`src/rtl/ls_unit_if.sv`:
```
// Issue, byte-memory and result-broadcast signals of the load/store unit.
// "master" is the load/store unit itself; "slave" is its environment (LS buffer, memory, consumers).
interface ls_unit_if #(
    parameter int DATA_W = 32,
    parameter int TAG_W  = 4,
    parameter int NAME_W = 5,
    parameter int OP_W   = 6
);
    logic              work_en;
    logic [DATA_W-1:0] in_base;
    logic [DATA_W-1:0] in_sdata;
    logic [DATA_W-1:0] in_imm;
    logic [TAG_W-1:0]  in_tag;
    logic [NAME_W-1:0] in_name;
    logic [OP_W-1:0]   in_op;
    logic              ls_ready;

    logic              mem_req;
    logic              mem_we;
    logic [DATA_W-1:0] mem_addr;
    logic [7:0]        mem_wdata;
    logic              mem_ack;
    logic              mem_rvalid;
    logic [7:0]        mem_rdata;

    logic              out_en;
    logic [TAG_W-1:0]  out_tag;
    logic [NAME_W-1:0] out_name;
    logic [DATA_W-1:0] out_data;

    modport master (
        input  work_en, in_base, in_sdata, in_imm, in_tag, in_name, in_op,
        input  mem_ack, mem_rvalid, mem_rdata,
        output ls_ready, mem_req, mem_we, mem_addr, mem_wdata,
        output out_en, out_tag, out_name, out_data
    );

    modport slave (
        output work_en, in_base, in_sdata, in_imm, in_tag, in_name, in_op,
        output mem_ack, mem_rvalid, mem_rdata,
        input  ls_ready, mem_req, mem_we, mem_addr, mem_wdata,
        input  out_en, out_tag, out_name, out_data
    );
endinterface

```
`src/rtl/ls_unit.sv`:
```
// Load/store execution unit: one in-order op at a time, performed byte-serially over an
// 8-bit memory port; load results are broadcast for one cycle on the result bus.
module ls_unit #(
    parameter int DATA_W = 32,
    parameter int TAG_W  = 4,
    parameter int NAME_W = 5,
    parameter int OP_W   = 6,
    parameter logic [OP_W-1:0] OP_LB  = OP_W'(1),
    parameter logic [OP_W-1:0] OP_LH  = OP_W'(2),
    parameter logic [OP_W-1:0] OP_LW  = OP_W'(3),
    parameter logic [OP_W-1:0] OP_LBU = OP_W'(4),
    parameter logic [OP_W-1:0] OP_LHU = OP_W'(5),
    parameter logic [OP_W-1:0] OP_SB  = OP_W'(6),
    parameter logic [OP_W-1:0] OP_SH  = OP_W'(7),
    parameter logic [OP_W-1:0] OP_SW  = OP_W'(8)
) (
    input  logic      clk,
    input  logic      rst,
    ls_unit_if.master bus
);
    localparam int NB = DATA_W / 8;

    typedef enum logic [1:0] {IDLE, REQ, WAIT, WB} state_t;

    state_t            state_q, state_d;
    logic [DATA_W-1:0] addr_q, addr_d;
    logic [DATA_W-1:0] sdata_q, sdata_d;
    logic [TAG_W-1:0]  tag_q, tag_d;
    logic [NAME_W-1:0] name_q, name_d;
    logic [2:0]        size_q, size_d;
    logic              store_q, store_d;
    logic              sext_q, sext_d;
    logic [2:0]        cnt_q, cnt_d;
    logic [DATA_W-1:0] rdata_q;

    logic              dec_valid, dec_store, dec_sext;
    logic [2:0]        dec_size;
    logic [2:0]        cnt_inc;
    logic              rd_fire;
    logic [NB-1:0]     lane_we;
    logic [DATA_W-1:0] ext_data;

    always_comb begin
        dec_valid = 1'b1;
        dec_store = 1'b0;
        dec_sext  = 1'b0;
        dec_size  = 3'd1;
        case (bus.in_op)
            OP_LB:   dec_sext = 1'b1;
            OP_LBU:  dec_size = 3'd1;
            OP_LH:   begin dec_size = 3'd2; dec_sext = 1'b1; end
            OP_LHU:  dec_size = 3'd2;
            OP_LW:   dec_size = 3'd4;
            OP_SB:   dec_store = 1'b1;
            OP_SH:   begin dec_size = 3'd2; dec_store = 1'b1; end
            OP_SW:   begin dec_size = 3'd4; dec_store = 1'b1; end
            default: dec_valid = 1'b0;
        endcase
    end

    assign cnt_inc = cnt_q + 3'd1;
    // Read data arriving in the ack cycle is not accepted: only WAIT listens to rvalid.
    assign rd_fire = (state_q == WAIT) && bus.mem_rvalid;

    always_comb begin
        state_d = state_q;
        addr_d  = addr_q;
        sdata_d = sdata_q;
        tag_d   = tag_q;
        name_d  = name_q;
        size_d  = size_q;
        store_d = store_q;
        sext_d  = sext_q;
        cnt_d   = cnt_q;
        case (state_q)
            IDLE: begin
                if (bus.work_en && dec_valid) begin
                    addr_d  = bus.in_base + bus.in_imm;
                    sdata_d = bus.in_sdata;
                    tag_d   = bus.in_tag;
                    name_d  = bus.in_name;
                    size_d  = dec_size;
                    store_d = dec_store;
                    sext_d  = dec_sext;
                    cnt_d   = 3'd0;
                    state_d = REQ;
                end
            end
            REQ: begin
                if (bus.mem_ack) begin
                    if (store_q) begin
                        cnt_d = cnt_inc;
                        if (cnt_inc == size_q) state_d = IDLE;
                    end else begin
                        state_d = WAIT;
                    end
                end
            end
            WAIT: begin
                if (bus.mem_rvalid) begin
                    cnt_d   = cnt_inc;
                    state_d = (cnt_inc == size_q) ? WB : REQ;
                end
            end
            WB:      state_d = IDLE;
            default: state_d = IDLE;
        endcase
    end

    always_ff @(posedge clk or posedge rst) begin
        if (rst) begin
            state_q <= IDLE;
            addr_q  <= '0;
            sdata_q <= '0;
            tag_q   <= '0;
            name_q  <= '0;
            size_q  <= 3'd1;
            store_q <= 1'b0;
            sext_q  <= 1'b0;
            cnt_q   <= 3'd0;
        end else begin
            state_q <= state_d;
            addr_q  <= addr_d;
            sdata_q <= sdata_d;
            tag_q   <= tag_d;
            name_q  <= name_d;
            size_q  <= size_d;
            store_q <= store_d;
            sext_q  <= sext_d;
            cnt_q   <= cnt_d;
        end
    end

    // Little-endian assembly: returned byte k lands in lane k.
    for (genvar gi = 0; gi < NB; gi++) begin : g_lane
        assign lane_we[gi] = rd_fire && (cnt_q == 3'(gi));
    end

    always_ff @(posedge clk or posedge rst) begin
        if (rst) begin
            rdata_q <= '0;
        end else begin
            for (int b = 0; b < NB; b++) begin
                if (lane_we[b]) rdata_q[8*b +: 8] <= bus.mem_rdata;
            end
        end
    end

    always_comb begin
        case (size_q)
            3'd1:    ext_data = {{(DATA_W-8){sext_q & rdata_q[7]}}, rdata_q[7:0]};
            3'd2:    ext_data = {{(DATA_W-16){sext_q & rdata_q[15]}}, rdata_q[15:0]};
            default: ext_data = rdata_q;
        endcase
    end

    // Dropping ready in the issue cycle keeps the buffer from issuing twice back-to-back.
    assign bus.ls_ready  = (state_q == IDLE) && !bus.work_en;
    assign bus.mem_req   = (state_q == REQ);
    assign bus.mem_we    = (state_q == REQ) && store_q;
    assign bus.mem_addr  = (state_q == REQ) ? addr_q + DATA_W'(cnt_q) : '0;
    assign bus.mem_wdata = (state_q == REQ) ? sdata_q[{cnt_q[1:0], 3'b000} +: 8] : 8'h00;
    assign bus.out_en    = (state_q == WB);
    assign bus.out_tag   = (state_q == WB) ? tag_q : '0;
    assign bus.out_name  = (state_q == WB) ? name_q : '0;
    assign bus.out_data  = (state_q == WB) ? ext_data : '0;
endmodule

```
`src/flat_wrapper.sv`:
```
// flat-port wrapper written by rule: the top's interface ports become plain ports
module ls_unit_flat 
#(
    parameter int DATA_W = 32,
    parameter int TAG_W  = 4,
    parameter int NAME_W = 5,
    parameter int OP_W   = 6,
    parameter logic [OP_W-1:0] OP_LB  = OP_W'(1),
    parameter logic [OP_W-1:0] OP_LH  = OP_W'(2),
    parameter logic [OP_W-1:0] OP_LW  = OP_W'(3),
    parameter logic [OP_W-1:0] OP_LBU = OP_W'(4),
    parameter logic [OP_W-1:0] OP_LHU = OP_W'(5),
    parameter logic [OP_W-1:0] OP_SB  = OP_W'(6),
    parameter logic [OP_W-1:0] OP_SH  = OP_W'(7),
    parameter logic [OP_W-1:0] OP_SW  = OP_W'(8)
)
  (clk, rst, bus_work_en, bus_in_base, bus_in_sdata, bus_in_imm, bus_in_tag, bus_in_name, bus_in_op, bus_mem_ack, bus_mem_rvalid, bus_mem_rdata, bus_ls_ready, bus_mem_req, bus_mem_we, bus_mem_addr, bus_mem_wdata, bus_out_en, bus_out_tag, bus_out_name, bus_out_data);
  ls_unit_if #(.DATA_W(DATA_W), .TAG_W(TAG_W), .NAME_W(NAME_W), .OP_W(OP_W)) bus_i ();
  input  logic clk;
  input  logic rst;
  input wire logic [$bits(bus_i.work_en)-1:0] bus_work_en;
  input wire logic [$bits(bus_i.in_base)-1:0] bus_in_base;
  input wire logic [$bits(bus_i.in_sdata)-1:0] bus_in_sdata;
  input wire logic [$bits(bus_i.in_imm)-1:0] bus_in_imm;
  input wire logic [$bits(bus_i.in_tag)-1:0] bus_in_tag;
  input wire logic [$bits(bus_i.in_name)-1:0] bus_in_name;
  input wire logic [$bits(bus_i.in_op)-1:0] bus_in_op;
  input wire logic [$bits(bus_i.mem_ack)-1:0] bus_mem_ack;
  input wire logic [$bits(bus_i.mem_rvalid)-1:0] bus_mem_rvalid;
  input wire logic [$bits(bus_i.mem_rdata)-1:0] bus_mem_rdata;
  output wire logic [$bits(bus_i.ls_ready)-1:0] bus_ls_ready;
  output wire logic [$bits(bus_i.mem_req)-1:0] bus_mem_req;
  output wire logic [$bits(bus_i.mem_we)-1:0] bus_mem_we;
  output wire logic [$bits(bus_i.mem_addr)-1:0] bus_mem_addr;
  output wire logic [$bits(bus_i.mem_wdata)-1:0] bus_mem_wdata;
  output wire logic [$bits(bus_i.out_en)-1:0] bus_out_en;
  output wire logic [$bits(bus_i.out_tag)-1:0] bus_out_tag;
  output wire logic [$bits(bus_i.out_name)-1:0] bus_out_name;
  output wire logic [$bits(bus_i.out_data)-1:0] bus_out_data;
  assign bus_i.work_en = bus_work_en;
  assign bus_i.in_base = bus_in_base;
  assign bus_i.in_sdata = bus_in_sdata;
  assign bus_i.in_imm = bus_in_imm;
  assign bus_i.in_tag = bus_in_tag;
  assign bus_i.in_name = bus_in_name;
  assign bus_i.in_op = bus_in_op;
  assign bus_i.mem_ack = bus_mem_ack;
  assign bus_i.mem_rvalid = bus_mem_rvalid;
  assign bus_i.mem_rdata = bus_mem_rdata;
  assign bus_ls_ready = bus_i.ls_ready;
  assign bus_mem_req = bus_i.mem_req;
  assign bus_mem_we = bus_i.mem_we;
  assign bus_mem_addr = bus_i.mem_addr;
  assign bus_mem_wdata = bus_i.mem_wdata;
  assign bus_out_en = bus_i.out_en;
  assign bus_out_tag = bus_i.out_tag;
  assign bus_out_name = bus_i.out_name;
  assign bus_out_data = bus_i.out_data;
  ls_unit #(.DATA_W(DATA_W), .TAG_W(TAG_W), .NAME_W(NAME_W), .OP_W(OP_W), .OP_LB(OP_LB), .OP_LH(OP_LH), .OP_LW(OP_LW), .OP_LBU(OP_LBU), .OP_LHU(OP_LHU), .OP_SB(OP_SB), .OP_SH(OP_SH), .OP_SW(OP_SW)) u_core (.clk(clk), .rst(rst), .bus(bus_i));
endmodule
```
`config.mk`:
```
export PLATFORM = asap7
export DESIGN_NAME = ls_unit_flat
export DESIGN_NICKNAME = d
export VERILOG_FILES = /design/src/rtl/ls_unit_if.sv /design/src/rtl/ls_unit.sv /design/src/flat_wrapper.sv
export SDC_FILE = /design/constraint.sdc
export NUM_CORES = 1
export LEC_CHECK = 0
export ABC_CLOCK_PERIOD_IN_PS = 380
export BUFFER_PORTS_ARGS = -buffer_cell BUFx2_ASAP7_75t_R
export CELL_PAD_IN_SITES_DETAIL_PLACEMENT = 2
export CELL_PAD_IN_SITES_GLOBAL_PLACEMENT = 2
export CORE_MARGIN = 1
export CORE_UTILIZATION = 33
export CORNER = BC
export CTS_BUF_LIST = BUFx2_ASAP7_75t_R BUFx4_ASAP7_75t_R BUFx8_ASAP7_75t_R
export CTS_CLUSTER_DIAMETER = 15
export DETAILED_ROUTE_END_ITERATION = 10
export HOLD_SLACK_MARGIN = 6.0
export PLACE_DENSITY_LB_ADDON = 0.15
export SYNTH_ARGS = -nofsm -noshare
export SYNTH_HDL_FRONTEND = slang
export SYNTH_SLANG_ARGS = --single-unit
export TNS_END_PERCENT = 1
```
`constraint.sdc`:
```
# times in ps, capacitances in fF
create_clock -name clk -period 380 [get_ports clk]
set_input_delay 76 -clock clk [delete_from_list [all_inputs] [get_ports clk]]
set_output_delay 76 -clock clk [all_outputs]
set_load 0.5 [all_outputs]
```
==> results.cfg, run 1 <==
[setup_path]
cp_slowest_stage_delay_ps = 45
start_kind = flip-flop
path_class = reg2out
r2r-end = u_core.rdata_q[3]
crit_path_top_delay_cell = DFFASRHQNx1
critPathArrivalTime_ps = 325
regToRegStartpoint = u_core.state_q[1]
crit_required_ps = 304
regToRegSetupSlack_ps = 121
r2r_cells = 7
cp_cell_sequence = OA22x2 > OA22x2 > OR4x2 > OR3x2 > OR5x1 > OR3x2 > XOR2x2 > AND2x4 > BUFx3
cp-end-kind = output port
worst-path-max-fanout = 3

[detailed_routing]
dr_total_vias = 9740
dr.pass1.iters = 2
viasPerCell = 6.79
route.detailed.drc = 0
final_antenna_net_count = 0
routedWlPerCell_um = 2.32
wl_mm = 3.32
drt_iter0_markers = 112

[sta]
slew-limit-headroom = 0.288
setup_violations = 15
fin_tns_setup_ps = -222
worst_pin_slew_ps = 228
max_freq_ghz = 2.50
min_period_ps = 401
timing.final.ws_setup_ps = -20.8
finalMaxSlewViolations = 0
fin_crit_sh = 1.05
grt_setup_unrepaired = true
hold_viol = 0
fin_worst_skew_ps = 3.86

[layout]
final_core_util = 0.409
final_common_cell = BUFx2
drive_gt1_frac = 0.510
syn_to_final_growth_pct = 22.6
antenna_cells = 0
fill_cells = 2415
mostFrequentLayoutCells = BUFx2 (206), OA21x2 (138), NAND2x1 (123)
final_nets = 1405
stdcell_area_um2 = 156
multi_input_area_um2 = 78.0
regArea_um2 = 43.6
finalNonFillerCells = 1434

[power]
p_switching_mw = 1.04
swShare = 0.346
internal-power_mw = 1.97
power.clock.fraction = 0.145
p_leak_nw = 96.6
power_density_mw_per_mm2 = 19400
peakVddDrop_v = 0.00490
pwr-share-seq = 0.308
pwr-share-comb = 0.546

[floorplanning]
row_count = 72
die_area_um2 = 467
core_area_um2 = 380
die-height_um = 21.6
ios = 209
die_w_um = 21.6
start_util = 0.334

[global_routing]
grt_pass1_wl_mm = 5.12
grt_overflow_total = 0
grt_pass1_vias = 9661
track_usage = 0.0866
grt_max_degree = 64

[synth]
async_flop_share = 1.00
ys.flop_type = DFFASRHQNx1
synth_area_per_cell_um2 = 0.134
yosysWarnings = 1
syn_area_um2 = 127
netlist_instances = 949
yosysSeqAreaShare = 0.344
synth.distinct_cells = 39
synth_seq_cells = 115

[cts]
cts_buffer_depth = 2
htree_num_levels = 4
clock-sinks = 115
cts_buffers = 17
cts_tree = done
cts_hold_buf = 0
cts_root_buf = BUFx4
clock_latency_ps = 58
path_clk_slew_ps = 11

[status]
outcome = finished with violations
failed_checks = setup timing

[flow_run]
cap_violations = 0

[place]
io_buffers = 208
gp_congestion = 0.539
placed_cells = 1391
dp_hpwl_mm = 2.64
dp_slack_ps = 17.1
placed_area_um2 = 150

[hold_path]
min_path_type = in2async
## registers in the layout, indices dropped and copies added, names as in the netlist
signal,count
u_core.addr_q,32
u_core.store_q,1
u_core.sdata_q,32
u_core.rdata_q,32
u_core.sext_q,1
u_core.tag_q,4
u_core.cnt_q,3
u_core.name_q,5
u_core.size_q,3
u_core.state_q,2
## metal layers
layer | GRT usage | wire length, um | vias to the layer above
M7 | 0 | 0 | -
M6 | 0 | 0 | 0
M5 | 0.0237 | 125 | 0
M4 | 0.0239 | 199 | 124
M3 | 0.185 | 1680 | 358
M2 | 0.188 | 1310 | 5462
M1 | - | - | 3796
## repair_timing
item | CTS | global route
resized for setup | 6 | 0
setup endpoints to repair | 16 | 19
cloned | 0 | 0
setup buffers | 7 | 6
pin swaps | 19 | 10
## worst max path at each step
stage | end | depth (start not counted) | start
6_report | bus_mem_addr[25] | 9 | u_core.cnt_q[1]
5_1_grt | bus_mem_addr[21] | 10 | u_core.cnt_q[1]
4_1_cts | bus_mem_addr[21] | 10 | u_core.addr_q[1]
3_5_place_dp | bus_mem_addr[31] | 9 | u_core.addr_q[1]
3_3_place_gp | bus_mem_addr[31] | 9 | u_core.addr_q[1]
2_1_floorplan | u_core.size_q[0] | 1 | rst
## synth_stat cells, types with 3 or more instances
| library cell | number | area share |
|---|---|---|
| AND2x2 | 75 | 0.052 |
| AND3x1 | 45 | 0.031 |
| AND4x1 | 11 | 0.0089 |
| AO21x1 | 55 | 0.038 |
| AO221x1 | 8 | 0.0092 |
| AO32x1 | 4 | 0.0037 |
| AOI21x1 | 18 | 0.017 |
| BUFx2 | 45 | 0.026 |
| DFFASRHQNx1 | 115 | 0.34 |
| INVx1 | 41 | 0.014 |
| MAJx2 | 28 | 0.029 |
| NAND2x1 | 123 | 0.085 |
| NOR2x1 | 42 | 0.029 |
| OA211x2 | 23 | 0.021 |
| OA21x2 | 138 | 0.11 |
| OA22x2 | 4 | 0.0046 |
| OAI21x1 | 10 | 0.0092 |
| OR2x2 | 30 | 0.021 |
| OR3x1 | 22 | 0.015 |
| OR3x2 | 3 | 0.0024 |
| OR4x1 | 12 | 0.0097 |
| OR5x1 | 4 | 0.0037 |
| XNOR2x2 | 16 | 0.020 |
| XOR2x2 | 57 | 0.072 |
## per-stage QoR
step	power [mW]	hold WS [ps]
after floorplan	2.17	38.0
after global placement	2.56	41.1
after detailed placement	2.57	41.2
after CTS	3.04	29.2
after global routing	3.14	25.9
final	3.01	27.3
## cells by family after synthesis
| family | synth area share |
|---|---|
| other cells | 0.000345 |
| simple gates | 0.264 |
| flops | 0.344 |
| compound gates | 0.225 |
| buf+inv | 0.0423 |
| fa+ha+maj | 0.0322 |
| xor+xnor | 0.0923 |
## final cells by class
cell class,instances,share of cell area
tap,144,0.0270
clock buffer,25,0.0250
clock inverter,5,0.00206
inverter,41,0.0117
multi-input combinational,745,0.501
timing repair buffer,244,0.120
tie,115,0.0323
sequential,115,0.280
## critical path: cells and delay by family, from the launching register on
kind / cells / cell delay, ps
XOR/XNOR: 1 / 26
buffers and inverters: 1 / 11
flip-flops: 1 / 45
AO/OA/AOI/OAI: 2 / 43
AND/OR/NAND/NOR: 5 / 141
## power by group through the flow
stage / Clock [mW] / Combinational (mW) / Sequential, mW
detailed placement: 0 / 1.63 / 0.943
finish: 0.438 / 1.65 / 0.929
global placement: 0 / 1.62 / 0.940
global route: 0.460 / 1.74 / 0.942
CTS: 0.448 / 1.66 / 0.932
floorplan: 0 / 1.23 / 0.936
Power figures use the tool's default switching activity.
==> run 2: changes to the inputs <==
- CTS_BUF_LIST: BUFx2_ASAP7_75t_R BUFx4_ASAP7_75t_R BUFx8_ASAP7_75t_R -> BUFx16f_ASAP7_75t_R
==> results.cfg, run 2 (synthesis results as in run 1) <==
[sta]
max_freq_ghz = 2.54
hold_viol = 0
fin_tns_setup_ps = -95.6
worst_pin_slew_ps = 230
min_period_ps = 394
timing.final.ws_setup_ps = -14.1
fin_worst_skew_ps = 7.91
setup_violations = 12
finalMaxSlewViolations = 0
grt_setup_unrepaired = true
fin_crit_sh = 1.04
slew-limit-headroom = 0.283

[layout]
final_common_cell = BUFx2
drive_gt1_frac = 0.505
syn_to_final_growth_pct = 23.9
largest_registers = u_core.addr_q: 32 flops, u_core.rdata_q: 32 flops, u_core.sdata_q: 32 flops
final_nets = 1401
mostFrequentLayoutCells = BUFx2 (201), OA21x2 (138), NAND2x1 (123)
antenna_cells = 0
final_core_util = 0.414

[detailed_routing]
dr_total_vias = 9714
final_antenna_net_count = 0
viasPerCell = 6.79
drt_iter0_markers = 173
dr.pass1.iters = 3
wl_m2_mm = 1.30
routedWlPerCell_um = 2.32
wl_mm = 3.32
wl_m4_um = 204
route.detailed.drc = 0
wl_m3_mm = 1.69

[cts]
clock-sinks = 115
cts_buffer_depth = 2
cts_root_buf = BUFx16f
cts_buffers = 17
path_clk_slew_ps = 9
clock_latency_ps = 51
cts_tree = done
htree_num_levels = 4
cts_hold_buf = 0

[setup_path]
regToRegStartpoint = u_core.state_q[1]
cp_slowest_stage_delay_ps = 44
start_kind = flip-flop
cp-end-kind = output port
worst-path-buf-inv = 2
critPathArrivalTime_ps = 318
cp_cell_sequence = OA22x2 > OA22x2 > OR4x2 > OR3x2 > BUFx3 > OR3x4 > OR3x1 > NAND2x1 > AND3x1 > BUFx3
crit_required_ps = 304
cp_top_family = simple AND/OR/NAND/NOR gates
path_class = reg2out
worst-path-max-fanout = 4
critPathLaunch = u_core.cnt_q[1]
crit_path_top_delay_cell = DFFASRHQNx1

[floorplanning]
row_count = 72
core_area_um2 = 380
ios = 209
die-height_um = 21.6
die_area_um2 = 467
start_util = 0.334
die_w_um = 21.6

[global_routing]
grt_overflow_total = 0
grt_max_degree = 64
busiest_layer = M2
use_m2 = 0.189
grt_pass1_vias = 9617
grt_util_m3 = 0.184
track_usage = 0.0870
use_m4 = 0.0246
grt_pass1_wl_mm = 5.14

[power]
pwr-share-seq = 0.290
p_switching_mw = 1.09
power.clock.fraction = 0.199
internal-power_mw = 2.13
p_leak_nw = 98.5
pwr-share-comb = 0.512
swShare = 0.337
power_density_mw_per_mm2 = 20500
peakVddDrop_v = 0.00524

[place]
gp_congestion = 0.539
dp_hpwl_mm = 2.64
io_buffers = 208
dp_slack_ps = 17.1

[status]
failed_checks = setup timing
outcome = finished with violations

[flow_run]
cap_violations = 0

[hold_path]
min_path_type = in2async
-- run 2: changes by cell type in the layout (fill, tap and decap cells not counted), sizes merged --
cell	previous run	this run
BUF	269	257
INV	46	54
-- run 2: timing repair --
| action | CTS | global route |
|---|---|---|
| resized for setup | 7 | 0 |
| setup buffers | 4 | 5 |
| pin swaps | 15 | 10 |
| endpoints found under the setup margin | 16 | 16 |
-- run 2: cell type report --
class / instances / area, um^2
repair buffers: 240 / 18.4
inverters: 41 / 1.82
tie cells: 115 / 5.03
clock buffers: 17 / 5.45
fillers: 2411 / 223
clock inverters: 13 / 0.729
well taps: 144 / 4.20
flip-flops and latches: 115 / 43.6
multi-input cells: 745 / 78.0
-- run 2: worst reg2reg max path, stage by stage, from the launching register on --
cell	delay, ps
DFFASRHQNx1	60
BUFx3	29
INVx1	13
AND4x1	27
INVx1	12
OR3x1	58
NAND2x1	27
OA21x2	19
-- run 2: layer usage --
layer | vias to the layer above | share of wire
M4 | 124 | 0.061
M6 | 0 | 0
M5 | 0 | 0.039
M3 | 368 | 0.51
M2 | 5434 | 0.39
M7 | - | 0
M1 | 3788 | -
-- run 2: metrics by stage --
stage | cells | instance area, um^2 | power [mW] | hold slack (ps)
finish | 1430 | 157 | 3.22 | 39.5
detailed placement | 1391 | 150 | 2.57 | 41.2
global placement | 1391 | 150 | 2.56 | 41.1
CTS | 1425 | 157 | 3.24 | 38.4
floorplan | 1063 | 132 | 2.17 | 38.0
global route | 1430 | 157 | 3.35 | 39.7
-- run 2: worst paths after layout --
check                      cells past startpoint                 end  slack (ps)
max in group asynchronous                      3  u_core.rdata_q[24]         216
setup reg to reg                               7   u_core.rdata_q[3]         119
min in group clk                               1       u_core.sext_q          41
setup / recovery                              10    bus_mem_addr[21]         -14
hold reg to reg                                1       u_core.sext_q          41
hold / removal                                 2   u_core.sdata_q[5]          39
-- run 2: power by group through the flow --
| stage | Combinational [mW] | Sequential (mW) | Clock [mW] |
|---|---|---|---|
| final | 1.65 | 0.932 | 0.640 |
| after global routing | 1.73 | 0.944 | 0.667 |
| after CTS | 1.65 | 0.935 | 0.650 |
| after detailed placement | 1.63 | 0.943 | 0 |
| after global placement | 1.62 | 0.940 | 0 |
| after floorplan | 1.23 | 0.936 | 0 |
==> run 3: changes to the inputs <==
- ABC_CLOCK_PERIOD_IN_PS: 380 -> 500
- CORE_MARGIN: 1 -> 1.2
- CORE_UTILIZATION: 33 -> 23
- clock period: 380 -> 500 ps (I/O delays scaled with it)
==> results.cfg, run 3 (synthesis results as in run 1) <==
[detailed_routing]
wl_m3_mm = 1.69
wl_mm = 3.63
routedWlPerCell_um = 2.52
dr.pass1.iters = 4
wl_m4_um = 231
viasPerCell = 6.78
drt_iter0_markers = 125
route.detailed.drc = 0
wl_m2_mm = 1.59
final_antenna_net_count = 0
dr_total_vias = 9758

[setup_path]
cp_top_family = simple AND/OR/NAND/NOR gates
critPathArrivalTime_ps = 368
worst-path-max-fanout = 8
crit_required_ps = 400
crit_path_top_delay_cell = OR5x1
r2r-end = u_core.state_q[0]
cp_slowest_stage_delay_ps = 55
start_kind = flip-flop
r2r_cells = 6
regToRegStartpoint = u_core.state_q[0]
path_class = reg2out
regToRegSetupSlack_ps = 223
cp_cell_sequence = OA22x2 > OA22x2 > OR4x2 > OR3x2 > OR5x1 > OR3x2 > XOR2x2 > AND2x4 > BUFx2
cp-end-kind = output port
worst-path-buf-inv = 1

[power]
power.clock.fraction = 0.211
p_total_mw = 2.45
power_density_mw_per_mm2 = 15600
pwr-share-seq = 0.298
p_switching_mw = 0.846
peakVddDrop_v = 0.00362
swShare = 0.346
pwr-share-comb = 0.491
p_leak_nw = 96.4
internal-power_mw = 1.60

[flow_run]
cap_violations = 0

[layout]
drive_gt1_frac = 0.501
finalNonFillerCells = 1439
final_common_cell = BUFx2
final_nets = 1380
final_core_util = 0.287
syn_to_final_growth_pct = 23.2
mostFrequentLayoutCells = BUFx2 (208), OA21x2 (138), NAND2x1 (123)
stdcell_area_um2 = 156
antenna_cells = 0
largest_registers = u_core.addr_q: 32 flops, u_core.rdata_q: 32 flops, u_core.sdata_q: 32 flops

[global_routing]
grt_max_degree = 61
grt_overflow_total = 0
grt_pass1_vias = 9425
grt_pass1_wl_mm = 5.47
track_usage = 0.0656

[sta]
min_period_ps = 468
max_freq_ghz = 2.14
fin_worst_skew_ps = 7.69
fin_tns_setup_ps = 0
setup_violations = 0
worst_pin_slew_ps = 172
hold_ws_ps = 40.5
timing.final.ws_setup_ps = 32.4
grt_setup_unrepaired = false
finalMaxSlewViolations = 0
slew-limit-headroom = 0.461
fin_crit_sh = 0.935
hold_viol = 0

[cts]
clock-sinks = 115
clock_latency_ps = 51
path_clk_slew_ps = 9
cts_buffer_depth = 2
postCtsSetupBuffers = 0
cts_root_buf = BUFx16f
htree_num_levels = 4
cts_tree = done
post_cts_resized = 0
cts_buffers = 17
cts_hold_buf = 0

[place]
io_buffers = 208
dp_hpwl_mm = 2.84
placed_cells = 1407
placed_area_um2 = 150
gp_congestion = 0.544
dp_slack_ps = 85.8

[floorplanning]
start_util = 0.233
row_count = 86
ios = 209
die_area_um2 = 670
die_w_um = 25.9
die-height_um = 25.9
core_area_um2 = 544

[hold_path]
worstHoldEndpoint = u_core.sext_q
min_path_type = reg2reg
whs_path_depth = 1
hp-start = u_core.sext_q

[status]
outcome = finished, final reports clean
run 3: power by group through the flow:
stage / registers, mW / clock network (mW) / logic (mW)
6_report: 0.728 / 0.516 / 1.20
3_3_place_gp: 0.736 / 0 / 1.22
4_1_cts: 0.731 / 0.528 / 1.22
3_5_place_dp: 0.737 / 0 / 1.22
2_1_floorplan: 0.711 / 0 / 0.937
5_1_grt: 0.742 / 0.539 / 1.28
run 3: worst max-delay path by stage:
stage                     startpoint          endpoint  depth (start not counted)
global route        u_core.addr_q[1]  bus_mem_addr[25]                          9
finish              u_core.addr_q[1]  bus_mem_addr[25]                          9
detailed placement  u_core.addr_q[1]  bus_mem_addr[25]                          9
CTS                 u_core.addr_q[1]  bus_mem_addr[25]                          9
global placement    u_core.addr_q[1]  bus_mem_addr[25]                          9
floorplan                        rst  u_core.size_q[0]                          1
run 3: routing by layer:
layer,GRT usage,up-vias,share of wire
M4,0.0209,125,0.064
M3,0.125,344,0.46
M2,0.153,5541,0.44
M5,0.0222,0,0.034
M7,0,-,0
M1,-,3748,-
M6,0,0,0
run 3: worst register-to-register path, stage by stage, from the launching register on:
cell and delay, ps:
DFFASRHQNx1 80, INVx1 42, AND2x2 60, INVx1 28, OR4x1 30, AND3x1 15
AOI21x1 9
run 3: final cells by class:
cell class,instances,area [um^2]
Fill cell,2982,388
Multi-Input combinational cell,745,78.0
Sequential cell,115,43.6
Timing Repair Buffer,219,16.3
Clock buffer,17,5.45
Tie cell,115,5.03
Tap cell,172,5.02
Inverter,41,1.82
Clock inverter,15,1.14
